<file path="src/rtl/instr_fetch_queue_if.sv">
// Fetch-queue bus bundle: instruction-memory req/ack, core valid/ready and redirect.
// master = fetch queue side, slave = memory/core side.
interface instr_fetch_queue_if #(
  parameter int unsigned ADDR_W = 13
);
  logic              imem_req;
  logic [ADDR_W-1:0] imem_addr;
  logic              imem_ack;
  logic [31:0]       imem_rdata;
  logic              ir_valid;
  logic [31:0]       ir_data;
  logic [ADDR_W-1:0] ir_pc;
  logic              ir_ready;
  logic              redirect;
  logic [ADDR_W-1:0] redirect_pc;

  modport master (
    output imem_req, imem_addr,
    input  imem_ack, imem_rdata,
    output ir_valid, ir_data, ir_pc,
    input  ir_ready, redirect, redirect_pc
  );

  modport slave (
    input  imem_req, imem_addr,
    output imem_ack, imem_rdata,
    input  ir_valid, ir_data, ir_pc,
    output ir_ready, redirect, redirect_pc
  );
endinterface

</file>
<file path="src/rtl/instr_fetch_queue.sv">
// Instruction fetch queue: one-outstanding word fetches into a small {pc, instr} FIFO with redirect flush.
// Optional IFQ_BYPASS_EN: an ack into an empty FIFO is presented to the core in the same cycle.
module instr_fetch_queue #(
  parameter int unsigned       DEPTH    = 4,
  parameter int unsigned       ADDR_W   = 13,
  parameter logic [ADDR_W-1:0] RESET_PC = '0
) (
  input logic                 CLK,
  input logic                 RST_N,
  instr_fetch_queue_if.master bus
);
  localparam int unsigned PTR_W  = $clog2(DEPTH);
  localparam int unsigned CNT_W  = $clog2(DEPTH + 1);
  localparam int unsigned DATA_W = 32;

  typedef enum logic [1:0] {IDLE, WAIT, DISCARD} state_t;

  typedef struct packed {
    logic [ADDR_W-1:0] pc;
    logic [DATA_W-1:0] instr;
  } entry_t;

  state_t            state;
  logic [ADDR_W-1:0] fetch_pc;
  logic [ADDR_W-1:0] fetch_pc_inc;
  logic [ADDR_W-1:0] redirect_base;
  logic [CNT_W-1:0]  count;
  logic [CNT_W-1:0]  count_next;
  logic [PTR_W-1:0]  rd_ptr;
  logic [PTR_W-1:0]  wr_ptr;
  entry_t            mem [DEPTH];
  entry_t            head;
  logic              req_q;
  logic [ADDR_W-1:0] addr_q;
  logic              ack_live;
  logic              push;
  logic              pop;
  logic              issue;
`ifdef IFQ_BYPASS_EN
  logic              bypass;
`endif

  // Issue decision uses the occupancy after this cycle's push/pop so an ack never lands on a full FIFO.
  always_comb begin
    fetch_pc_inc  = fetch_pc + ADDR_W'(4);
    redirect_base = bus.redirect_pc & ~ADDR_W'(3);
    ack_live      = (state == WAIT) && bus.imem_ack && !bus.redirect;
    pop           = (count != '0) && bus.ir_ready;
`ifdef IFQ_BYPASS_EN
    bypass        = (count == '0) && ack_live;
    push          = ack_live && !(bypass && bus.ir_ready);
`else
    push          = ack_live;
`endif
    count_next    = count + CNT_W'(push) - CNT_W'(pop);
    issue         = count_next < CNT_W'(DEPTH);
  end

  // Request FSM; redirect overrides everything but reset.
  always_ff @(posedge CLK) begin
    if (!RST_N) begin
      state    <= IDLE;
      fetch_pc <= RESET_PC;
      req_q    <= 1'b0;
      addr_q   <= RESET_PC;
    end else if (bus.redirect) begin
      fetch_pc <= redirect_base;
      if (state != IDLE && !bus.imem_ack) begin
        state <= DISCARD;
      end else begin
        state <= IDLE;
        req_q <= 1'b0;
      end
    end else begin
      unique case (state)
        IDLE: begin
          if (issue) begin
            state  <= WAIT;
            req_q  <= 1'b1;
            addr_q <= fetch_pc;
          end
        end
        WAIT: begin
          if (bus.imem_ack) begin
            fetch_pc <= fetch_pc_inc;
            if (issue) begin
              addr_q <= fetch_pc_inc;
            end else begin
              state <= IDLE;
              req_q <= 1'b0;
            end
          end
        end
        DISCARD: begin
          if (bus.imem_ack) begin
            if (issue) begin
              state  <= WAIT;
              addr_q <= fetch_pc;
            end else begin
              state <= IDLE;
              req_q <= 1'b0;
            end
          end
        end
        default: begin
          state <= IDLE;
          req_q <= 1'b0;
        end
      endcase
    end
  end

  // FIFO storage and occupancy.
  always_ff @(posedge CLK) begin
    if (!RST_N) begin
      count  <= '0;
      rd_ptr <= '0;
      wr_ptr <= '0;
      for (int i = 0; i < DEPTH; i++) begin
        mem[i] <= '0;
      end
    end else if (bus.redirect) begin
      count  <= '0;
      rd_ptr <= '0;
      wr_ptr <= '0;
    end else begin
      if (push) begin
        mem[wr_ptr] <= '{pc: fetch_pc, instr: bus.imem_rdata};
        wr_ptr      <= wr_ptr + PTR_W'(1);
      end
      if (pop) begin
        rd_ptr <= rd_ptr + PTR_W'(1);
      end
      count <= count_next;
    end
  end

  assign head          = mem[rd_ptr];
  assign bus.imem_req  = req_q;
  assign bus.imem_addr = addr_q;

`ifdef IFQ_BYPASS_EN
  assign bus.ir_valid = (count != '0) || bypass;
  assign bus.ir_data  = bypass ? bus.imem_rdata : head.instr;
  assign bus.ir_pc    = bypass ? fetch_pc : head.pc;
`else
  assign bus.ir_valid = (count != '0);
  assign bus.ir_data  = head.instr;
  assign bus.ir_pc    = head.pc;
`endif

endmodule
</file>
<file path="src/flat_wrapper.sv">
// flat-port wrapper written by rule: the top's interface ports become plain ports
module instr_fetch_queue_flat 
#(
  parameter int unsigned       DEPTH    = 4,
  parameter int unsigned       ADDR_W   = 13,
  parameter logic [ADDR_W-1:0] RESET_PC = '0
)
  (CLK, RST_N, bus_imem_req, bus_imem_addr, bus_imem_ack, bus_imem_rdata, bus_ir_valid, bus_ir_data, bus_ir_pc, bus_ir_ready, bus_redirect, bus_redirect_pc);
  instr_fetch_queue_if #(.ADDR_W(ADDR_W)) bus_i ();
  input logic CLK;
  input logic RST_N;
  output wire logic [$bits(bus_i.imem_req)-1:0] bus_imem_req;
  output wire logic [$bits(bus_i.imem_addr)-1:0] bus_imem_addr;
  input wire logic [$bits(bus_i.imem_ack)-1:0] bus_imem_ack;
  input wire logic [$bits(bus_i.imem_rdata)-1:0] bus_imem_rdata;
  output wire logic [$bits(bus_i.ir_valid)-1:0] bus_ir_valid;
  output wire logic [$bits(bus_i.ir_data)-1:0] bus_ir_data;
  output wire logic [$bits(bus_i.ir_pc)-1:0] bus_ir_pc;
  input wire logic [$bits(bus_i.ir_ready)-1:0] bus_ir_ready;
  input wire logic [$bits(bus_i.redirect)-1:0] bus_redirect;
  input wire logic [$bits(bus_i.redirect_pc)-1:0] bus_redirect_pc;
  assign bus_imem_req = bus_i.imem_req;
  assign bus_imem_addr = bus_i.imem_addr;
  assign bus_i.imem_ack = bus_imem_ack;
  assign bus_i.imem_rdata = bus_imem_rdata;
  assign bus_ir_valid = bus_i.ir_valid;
  assign bus_ir_data = bus_i.ir_data;
  assign bus_ir_pc = bus_i.ir_pc;
  assign bus_i.ir_ready = bus_ir_ready;
  assign bus_i.redirect = bus_redirect;
  assign bus_i.redirect_pc = bus_redirect_pc;
  instr_fetch_queue #(.DEPTH(DEPTH), .ADDR_W(ADDR_W), .RESET_PC(RESET_PC)) u_core (.CLK(CLK), .RST_N(RST_N), .bus(bus_i));
endmodule
</file>
<file path="config.mk">
export PLATFORM = ihp-sg13g2
export DESIGN_NAME = instr_fetch_queue_flat
export DESIGN_NICKNAME = d
export VERILOG_FILES = /design/src/rtl/instr_fetch_queue_if.sv /design/src/rtl/instr_fetch_queue.sv /design/src/flat_wrapper.sv
export SDC_FILE = /design/constraint.sdc
export NUM_CORES = 1
export LEC_CHECK = 0
export ABC_CLOCK_PERIOD_IN_PS = 1500
export BUFFER_PORTS_ARGS = -buffer_cell sg13g2_buf_4
export CORE_AREA = 20 20 207 210
export CTS_CLUSTER_SIZE = 6
export DETAILED_ROUTE_END_ITERATION = 10
export DIE_AREA = 0 0 227 230
export PLACE_DENSITY = 0.74
export SLEW_MARGIN = 20
export SYNTH_ARGS = -nofsm -noshare
export SYNTH_HDL_FRONTEND = slang
export SYNTH_SLANG_ARGS = --single-unit
</file>
<file path="constraint.sdc">
create_clock -name CLK -period 1.5 [get_ports CLK]
set_clock_uncertainty 0.1 [all_clocks]
set_input_delay 0.225 -clock CLK [delete_from_list [all_inputs] [get_ports CLK]]
set_output_delay 0.225 -clock CLK [all_outputs]
set_load 0.01 [all_outputs]
</file>
==> summary.md, run 1 <==
| Metric | Value |
|---|---|
| Final hold viol count | `0` |
| CTS Sinks | `206` |
| Synthesized flop and latch total | `206` |
| CP Launch Type | `register` |
| Worst Hold Launch | `bus_imem_rdata[3]` |
| Top-area cell type share of the netlist area | `55.3%` |
| Hpwl dp | `26500 um` |
| Unique cell type count in the Yosys netlist | `32` |
| # Taps | `0` |
| Initial DRC Count | `357` |
| Slowest stage delay, CP | `0.18 ns` |
| WP data arrival | `1.54 ns` |
| I/O pins | `110` |
| Chip width | `227 um` |
| Layout Nets | `1474` |
| Most used cell, CP | `mux2_1` |
| DR vias/cell | `5.47` |
| Crit Path Max Fanout | `8` |
| Crit end category | `register` |
| Fmax | `689 MHz` |
| Final setup vio count | `0` |
| Initial antenna violation count | `0` |
| Largest net degree at the start of global routing | `9` |
| Peak VDD IR | `11.8 mV` |
| Worst Setup Slack post-DPL | `-0.0872 ns` |
| Worst Max-Slew Pin Slew | `0.237 ns` |
| Slew margin rel. | `90.5%` |
| Final Wtd Congestion | `0.495` |
| First-pass GRT wire length | `55200 um` |
| Grt Metal4 use | `0%` |
| Util after Layout | `73.4%` |
| Top cells by area in the synthesized netlist | `dfrbpq_1 55%, mux4_1 9.0%, nand2_1 7.8%` |
| Die area | `52200 sq um` |
| Vias in the first global route | `8114` |
| Reg2Reg Launch Point | `u_core.state[1]$_SDFFE_PN0P_` |
| PortBufs | `103` |
| Core Region | `34600 sq um` |
| Hold Crit Depth | `3` |
| Power Density | `563 nW/um^2` |
| Status | `completed` |
| Max-fanout violation count | `0` |
| Leak pwr | `809 nW` |
| Clock-pin transition on the worst setup and hold timing paths | `0.02 ns` |
| CP startpoint | `u_core.state[1]$_SDFFE_PN0P_` |
| Sequential area share after synthesis | `55.3%` |
| Synth warnings | `1` |
| Slowest cell on the critical path | `dfrbpq_2` |
| DR WL/cell | `25.4 um` |
| Vias | `7805` |
| Multi-input logic area | `6840 sq um` |
| Ant diodes | `0` |
| Antenna viol nets, final | `0` |
| Required time of the worst setup path | `1.59 ns` |
| CP delay by family, top | `buffers and inverters` |
| Clk Latency, worst-skew pair | `0.30 ns` |
| Cell taking the most area after synthesis | `dfrbpq_1` |
| Register area | `10100 sq um` |
| H-Tree Depth | `3` |
| HP Class | `input pin to register` |
| Max-cap violations | `0` |
| Most Crowded Layer GR | `Metal2` |
| Post-Route WL | `36200 um` |
| Initial Util | `52.8%` |
| Cells after Synth | `958` |
| Clock tree buffer depth | `3` |
| Primary FF master, synth | `dfrbpq_1` |
| Cts bufs inserted | `44` |
| WS Path Type | `register to register` |
| Fillers | `1404` |
| Core Rows | `49` |
| RSZ-0062 raised after global routing | `true` |
| Area delta synth->final | `38.9%` |
| Total grt overflow | `0` |
| CTS root buf | `buf_8` |
| Drc violations | `0` |
| Syn Area/Cell | `19.1 sq um` |
| Chip height | `230 um` |
| Final Critical Period | `1.45 ns` |
| Final setup margin | `0.0477 ns` |
| Crit path depth | `9` |
| Layout cell share with drive strength beyond 1 | `19.0%` |
| Metal2 Use GR | `23.4%` |
| Final period utilization | `96.8%` |
| Most frequent cells in the layout | `206 x tiehi, 203 x dfrbpq_1, 174 x nand2_1, 116 x buf_4, 109 x o21ai_1` |
| Mapped Area | `18300 sq um` |
| FF-to-FF path depth | `9` |
| Most common cell after layout, fill and taps aside | `tiehi` |
| Metal3 Use GR | `13.8%` |
| Worst path cell trace | `nand3b_1 -> buf_4 -> nand2b_2 -> mux2_1 -> o21ai_1 -> buf_2 -> buf_8 -> mux2_1 -> and2_1` |
| GRT Total Usage | `9.03%` |
| Router iterations before antenna repair | `4` |
| CTS tree | `done` |
| Final Max Tran Viols | `0` |
| Crit path buf inv count | `3` |
## state kept, by name (all words and copies together), names as in the netlist, named ones only
signal	flops
u_core.wr_ptr	2
u_core.count	3
u_core.rd_ptr	2
u_core.bus.imem_addr	11
u_core.state	2
u_core.mem	172
u_core.fetch_pc	11
u_core.bus.imem_req	1
## area by class of cell
| cell class | instances | share of cell area (%) |
|---|---|---|
| inverter | 77 | 1.65 |
| clock buffer | 49 | 7.99 |
| clock inverter | 1 | 0.0429 |
| tie | 210 | 6.01 |
| timing repair buffer | 301 | 17.5 |
| multi-input combinational | 584 | 27.0 |
| sequential | 206 | 39.8 |
## synthesized netlist by cell type (14+ instances only)
master and n:
a22oi_1 74, xor2_1 14, and2_1 42, inv_1 77, buf_2 23, o21ai_1 109
mux4_1 43, buf_1 41, nand2_1 195, dfrbpq_1 206, mux2_1 26, buf_8 15
## routing by layer
layer   wire length, um  up-vias
Metal5                3        -
Metal4              681        2
Metal3            15400      128
Metal2            20200     3490
Metal1                -     4185
## final timing paths
check / to / slack (ns)
hold reg to reg: u_core.mem[2][15]$_SDFFCE_PN0P_ / 0.19
hold / removal: u_core.mem[2][3]$_SDFFCE_PN0P_ / 0.02
setup reg to reg: u_core.bus.imem_addr[11]$_SDFFE_PN0P_ / 0.05
setup / recovery: u_core.bus.imem_addr[11]$_SDFFE_PN0P_ / 0.05
## worst register-to-register path, stage by stage (launching register included)
cell,delay (ns)
dfrbpq_2,0.18
nand3b_1,0.12
buf_4,0.11
nand2b_2,0.12
mux2_1,0.14
o21ai_1,0.11
buf_2,0.13
buf_8,0.09
mux2_1,0.16
and2_1,0.08
## through the flow
step / instances / total power [W] / hold slack, ns / instance area, sq um / TNS (ns)
3_3_place_gp: 1328 / 0.00810 / 0.181 / 22100 / -0.621
5_1_grt: 1428 / 0.0146 / 0.0135 / 25400 / -0.648
4_1_cts: 1409 / 0.0143 / 0.00932 / 24700 / -0.0104
3_5_place_dp: 1328 / 0.00810 / 0.185 / 22100 / -3.03
2_1_floorplan: 1166 / 0.00787 / 0.172 / 19800 / 0
6_report: 1428 / 0.0143 / 0.0236 / 25400 / 0
## what timing repair did
item,CTS,global route
setup buffers,0,19
endpoints found under the hold margin,66,0
pin swaps,0,12
gates resized for setup,10,64
hold buffers,31,0
setup endpoints to repair,34,180
## logic make-up (layout without fill, tap and decap cells)
group	count (synthesis)	count (layout)	synth area share, %
AO/OA/AOI/OAI	193	193	10.4
buffers and inverters	166	428	7.80
other	2	210	0.0795
AND/OR/NAND/NOR	296	296	12.9
flip-flops	206	206	55.3
XOR/XNOR	26	26	2.07
multiplexers	69	69	11.6
## where the power goes
group | switching (W) | internal [W] | total, W
Clock | 0.00185 | 0.00430 | 0.00615
Sequential | 0.0000269 | 0.00752 | 0.00754
Combinational | 0.000301 | 0.000287 | 0.000588
No activity file was read; power rests on OpenSTA's default activity.
==> run 2, diff against run 1 <==
Settings changed: PLACE_DENSITY 0.74 to 0.9.
==> summary.md, run 2 (synthesized netlist as in run 1, its figures left out) <==
| Metric | Value |
|---|---|
| Dpl cells | `1317 (-0.83%)` |
| CP delay by family, top | `buffers and inverters` |
| Final period utilization | `100% (+3.2 points)` |
| Initial antenna violation count | `0 (unchanged)` |
| Cts bufs inserted | `44 (unchanged)` |
| First-pass GRT wire length | `59100 um (+7.1%)` |
| Largest Register | `u_core.mem` |
| CTS tree | `done` |
| Final hold viol count | `0 (unchanged)` |
| CP Launch Type | `register` |
| Worst R2R Setup Slack | `-0.0007 ns (-0.05 ns)` |
| Final setup margin | `-0.000700 ns (-0.0484 ns)` |
| Fillers | `1313 (-6.5%)` |
| Max-cap violations | `0 (unchanged)` |
| GRT Total Usage | `9.75% (+0.72 points)` |
| Worst path cell trace | `nand3b_1 -> buf_4 -> nand2b_2 -> mux2_1 -> o21ai_1 -> buf_2 -> buf_8 -> mux2_1 -> and2_1` |
| Slowest cell on the critical path | `dfrbpq_1` |
| Fmax | `666 MHz (-3.2%)` |
| Core Region | `34600 sq um (unchanged)` |
| Clk Latency, worst-skew pair | `0.30 ns (about the same)` |
| Largest register FFs | `172 (unchanged)` |
| Most common cell after layout, fill and taps aside | `tiehi` |
| Peak VDD IR | `8.69 mV (-27%)` |
| Chip width | `227 um (unchanged)` |
| CTS Sinks | `206 (unchanged)` |
| Layout cell share with drive strength beyond 1 | `18.7% (-0.40 points)` |
| Leak pwr | `840 nW (+3.9%)` |
| Final setup vio count | `1 (+1)` |
| Clock tree buffer depth | `3 (unchanged)` |
| Slowest stage delay, CP | `0.17 ns (about the same)` |
| Router iterations before antenna repair | `5 (+1)` |
| Slew margin rel. | `87.7% (-2.8 points)` |
| DR WL/cell | `30.1 um (+19%)` |
| Max-fanout violation count | `0 (unchanged)` |
| Final Max Tran Viols | `0 (unchanged)` |
| I/O pins | `110 (unchanged)` |
| Final Wtd Congestion | `0.500 (+0.99%)` |
| Die area | `52200 sq um (unchanged)` |
| Vias in the first global route | `8273 (+2.0%)` |
| Total grt overflow | `0 (unchanged)` |
| Layout Nets | `1456 (-1.2%)` |
| # Taps | `0 (unchanged)` |
| Hpwl dp | `27800 um (+4.9%)` |
| Worst Max-Slew Pin Slew | `0.307 ns (+0.0703 ns)` |
| Finished Layout Cells | `1410 (-1.3%)` |
| Initial DRC Count | `614 (+72%)` |
| Status | `finished with violations` |
| Total Power Consumption | `0.0144 W (+0.54%)` |
| Core Rows | `49 (unchanged)` |
| WS Path Type | `register to register` |
| Vias | `8572 (+9.8%)` |
| Clock-pin transition on the worst setup and hold timing paths | `0.02 ns (about the same)` |
| Initial Util | `52.8% (unchanged)` |
| Largest net degree at the start of global routing | `9 (unchanged)` |
| Area delta synth->final | `37.1%` |
| WP data arrival | `1.58 ns (+0.04 ns)` |
| Crit path buf inv count | `3 (unchanged)` |
| Chip height | `230 um (unchanged)` |
| DR vias/cell | `6.08 (+11%)` |
| Crit end category | `register` |
| Post-Route WL | `42500 um (+17%)` |
| Crit Path Max Fanout | `8 (unchanged)` |
| Antenna viol nets, final | `0 (unchanged)` |
| Required time of the worst setup path | `1.58 ns (about the same)` |
| Most used cell, CP | `mux2_1` |
| PortBufs | `103 (unchanged)` |
| Final Critical Period | `1.50 ns (+0.0484 ns)` |
| Most frequent cells in the layout | `206 x tiehi, 205 x dfrbpq_1, 172 x nand2_1, 116 x buf_4, 109 x o21ai_1` |
| RSZ-0062 raised after global routing | `true` |
| CTS root buf | `buf_8` |
| Ant diodes | `0 (unchanged)` |
| Power Density | `573 nW/um^2 (+1.9%)` |
| H-Tree Depth | `3 (unchanged)` |
| Drc violations | `0 (unchanged)` |
| Failing checks | `negative setup slack` |
| HP Class | `input pin to register` |
[run 2: area by class of cell]
class | count | area, sq um | area share [%]
inverter | 77 | 421 | 1.68
sequential | 206 | 10100 | 40.3
timing repair buffer | 283 | 4120 | 16.4
clock buffer | 49 | 2030 | 8.09
multi-input combinational | 584 | 6850 | 27.3
clock inverter | 1 | 10.9 | 0.0435
tie | 210 | 1520 | 6.09
[run 2: what timing repair did]
item | 4_1_cts | 5_1_grt
endpoints found under the hold margin | 49 | 4
setup buffers | 0 | 12
gates resized for setup | 11 | 74
setup endpoints to repair | 49 | 178
pin swaps | 0 | 4
hold buffers | 27 | 4
[run 2: where the power goes]
part / internal [W] / switching, W
clock network: 0.00430 / 0.00192
logic: 0.000275 / 0.000318
registers: 0.00751 / 0.0000301
[run 2: final timing paths]
| path | to | cells after the start | from |
|---|---|---|---|
| worst max-delay path | u_core.bus.imem_addr[8]$_SDFFE_PN0P_ | 9 | u_core.state[1]$_SDFFE_PN0P_ |
| worst max register to register | u_core.bus.imem_addr[8]$_SDFFE_PN0P_ | 9 | u_core.state[1]$_SDFFE_PN0P_ |
| worst min register to register | u_core.mem[2][18]$_SDFFCE_PN0P_ | 2 | u_core.mem[2][18]$_SDFFCE_PN0P_ |
| worst min-delay path | u_core.mem[2][17]$_SDFFCE_PN0P_ | 3 | bus_imem_rdata[17] |
[run 2: stage by stage]
step / setup TNS, ns / cell area [sq um] / setup WS (ns) / util (%) / hold slack [ns]
2_1_floorplan: 0 / 19800 / 0.0276 / - / 0.172
3_3_place_gp: -1.85 / 21900 / -0.0588 / 63.2 / 0.181
3_5_place_dp: -6.29 / 21900 / -0.111 / 63.2 / 0.187
4_1_cts: -0.0435 / 24400 / -0.0180 / 70.5 / 0.00415
5_1_grt: -1.86 / 25000 / -0.0972 / 72.4 / 0.00995
6_report: -0.000700 / 25000 / -0.000700 / 72.4 / 0.0252
[run 2: worst reg2reg max path, delay by kind of cell (launching register included)]
kind / cells / stage delay [ns]
buf+inv: 3 / 0.33
simple gates: 3 / 0.32
mux: 2 / 0.32
flops: 1 / 0.17
compound gates: 1 / 0.13
[run 2: per-layer routing]
| metal | vias to the layer above | wire length, um | track usage [%] |
|---|---|---|---|
| Metal5 | - | 4 | 0 |
| Metal4 | 2 | 3440 | 0.189 |
| Metal2 | 3982 | 22700 | 27.0 |
| Metal3 | 454 | 16400 | 13.5 |
| Metal1 | 4134 | - | - |
==> run 3, diff against run 2 <==
Settings changed: ABC_CLOCK_PERIOD_IN_PS 1500 to 1800, CORE_AREA 20 20 207 210 to 20 20 196 199, CTS_BUF_LIST set to sg13g2_buf_2 sg13g2_buf_4 sg13g2_buf_8, DIE_AREA 0 0 227 230 to 0 0 216 219, PLACE_DENSITY 0.9 to 0.95.
Clock period 1.5 ns to 1.8 ns, I/O delays scaled along.
==> summary.md, run 3 (synthesized netlist as in run 1, its figures left out) <==
| Metric | Value |
|---|---|
| Status | `completed` |
| Final Wtd Congestion | `0.516 (+3.3%)` |
| Post-Place Cell Area | `21400 sq um (-2.0%)` |
| Worst Setup Slack post-DPL | `-0.135 ns (-0.0246 ns)` |
| Max-fanout violation count | `0 (unchanged)` |
| WHS | `0.0656 ns (+0.0404 ns)` |
| Initial DRC Count | `516 (-16%)` |
| Vias in the first global route | `8008 (-3.2%)` |
| CP Launch Type | `register` |
| First-pass GRT wire length | `55800 um (-5.6%)` |
| Final Max Tran Viols | `0 (unchanged)` |
| Final period utilization | `94.5% (-5.5 points)` |
| DR vias/cell | `5.81 (-4.4%)` |
| Chip height | `219 um (-4.8%)` |
| Vias | `7863 (-8.3%)` |
| Metal2 Wirelength | `20000 um (-12%)` |
| Largest register FFs | `172 (unchanged)` |
| Hpwl dp | `26900 um (-3.1%)` |
| Drc violations | `0 (unchanged)` |
| Layout cell share with drive strength beyond 1 | `14.7% (-3.9 points)` |
| Multi-input logic area | `6750 sq um (-1.4%)` |
| Ant diodes | `0 (unchanged)` |
| Clk Latency, worst-skew pair | `0.28 ns (-0.02 ns)` |
| Total grt overflow | `0 (unchanged)` |
| Required time of the worst setup path | `1.84 ns (+0.26 ns)` |
| CTS root buf | `buf_8` |
| PortBufs | `103 (unchanged)` |
| Final hold viol count | `0 (unchanged)` |
| Metal4 wire len | `1710 um (-50%)` |
| Chip width | `216 um (-4.8%)` |
| Final setup vio count | `0 (-1)` |
| Largest net degree at the start of global routing | `9 (unchanged)` |
| Final instance area | `22600 sq um (-9.7%)` |
| Core Rows | `46 (-6.1%)` |
| Register area | `10100 sq um (about the same)` |
| Worst R2R Setup Slack | `0.1 ns (+0.10 ns)` |
| Largest Register | `u_core.mem` |
| CTS tree | `done` |
| Initial antenna violation count | `0 (unchanged)` |
| Fillers | `1177 (-10%)` |
| WS Path Type | `register to register` |
| Slew margin rel. | `87.5% (-0.22 points)` |
| Post-Route WL | `35700 um (-16%)` |
| Fmax | `588 MHz (-12%)` |
| Max-cap violations | `0 (unchanged)` |
| Area delta synth->final | `23.8%` |
| Util after Layout | `74.0% (+1.6 points)` |
| Metal3 WL | `14000 um (-14%)` |
| HP Class | `input pin to register` |
| GRT Total Usage | `9.99% (+0.24 points)` |
| H-Tree Depth | `3 (unchanged)` |
| Crit Path Max Fanout | `8 (unchanged)` |
| Power Density | `440 nW/um^2 (-23%)` |
| Core Region | `30500 sq um (-12%)` |
| Leak pwr | `673 nW (-20%)` |
| WP data arrival | `1.74 ns (+0.16 ns)` |
| Die area | `47300 sq um (-9.4%)` |
| Antenna viol nets, final | `0 (unchanged)` |
| CTS Sinks | `206 (unchanged)` |
| Crit end category | `register` |
| Cts bufs inserted | `44 (unchanged)` |
| Layout Nets | `1399 (-3.9%)` |
| Clock-pin transition on the worst setup and hold timing paths | `0.03 ns (about the same)` |
| Initial Util | `59.8% (+7.0 points)` |
| Router iterations before antenna repair | `5 (unchanged)` |
| Final Critical Period | `1.70 ns (+0.201 ns)` |
| Clock tree buffer depth | `3 (unchanged)` |
| Finished Layout Cells | `1353 (-4.0%)` |
| Dpl cells | `1302 (-1.1%)` |
| Worst Max-Slew Pin Slew | `0.313 ns (+0.00557 ns)` |
| RSZ-0062 raised after global routing | `false` |
| Final setup margin | `0.0982 ns (+0.0989 ns)` |
| I/O pins | `110 (unchanged)` |
| Peak VDD IR | `8.51 mV (-2.1%)` |
| Most frequent cells in the layout | `206 x dfrbpq_1, 206 x tiehi, 195 x nand2_1, 109 x o21ai_1, 109 x buf_4` |
| # Taps | `0 (unchanged)` |
| DR WL/cell | `26.4 um (-12%)` |
[run 3: cell count changes in the layout (fill, tap and decap cells not counted), moves of 2 or more]
| cell | before | now |
|---|---|---|
| buf_1 | 74 | 83 |
| nand2_2 | 23 | 0 |
| and2_2 | 2 | 0 |
| buf_16 | 48 | 0 |
| buf_4 | 116 | 109 |
| nand2_1 | 172 | 195 |
| and2_1 | 40 | 42 |
| buf_8 | 46 | 60 |
| dlygate4sd3_1 | 31 | 0 |
| buf_2 | 17 | 23 |
[run 3: stage by stage]
| stage | TNS, ns | total power (W) |
|---|---|---|
| CTS | 0 | 0.00993 |
| detailed placement | -0.611 | 0.00673 |
| finish | 0 | 0.00995 |
| floorplan | 0 | 0.00656 |
| global route | 0 | 0.0102 |
| global placement | 0 | 0.00671 |
[run 3: metal layers]
metal / vias up / track usage, % / part of all wire (%)
Metal5: - / 0 / 0.067
Metal4: 4 / 0.272 / 4.8
Metal3: 284 / 13.9 / 39
Metal2: 3552 / 27.5 / 56
Metal1: 4023 / - / -
[run 3: layout make-up]
cell class | count | area share (%)
multi-input combinational | 584 | 29.9
timing repair buffer | 226 | 11.7
tie | 210 | 6.74
sequential | 206 | 44.6
clock inverter | 1 | 0.0482
clock buffer | 49 | 5.11
inverter | 77 | 1.85
[run 3: power by group]
group	internal (W)	switching [W]
registers	0.00625	0.0000269
clock network	0.00200	0.00126
logic	0.000174	0.000235
[run 3: worst paths after layout]
path                                   start                         endpoint  cells after the start
min reg2reg  u_core.mem[2][29]$_SDFFCE_PN0P_  u_core.mem[2][29]$_SDFFCE_PN0P_                      2
max             u_core.state[0]$_SDFFE_PN0P_  u_core.mem[2][26]$_SDFFCE_PN0P_                     11
min                        bus_imem_rdata[9]   u_core.mem[0][9]$_SDFFCE_PN0P_                      3
max reg2reg     u_core.state[0]$_SDFFE_PN0P_  u_core.mem[2][26]$_SDFFCE_PN0P_                     11
[run 3: timing repair]
action / in CTS / in global routing
hold buffers: 0 / 0
setup endpoints to repair: 1 / 35
pin swaps: 0 / 1
gates cloned: 0 / 0
resized for setup: 1 / 3
setup buffers: 0 / 1
[run 3: worst max-delay path: stages (launching register included)]
cell and delay, ns:
dfrbpq_1 0.19, nand3b_1 0.13, buf_2 0.15, nor2_2 0.13
nand2_1 0.16, nor3_2 0.12, buf_2 0.12, buf_8 0.09
buf_8 0.07, buf_2 0.12, buf_1 0.10, o21ai_1 0.09
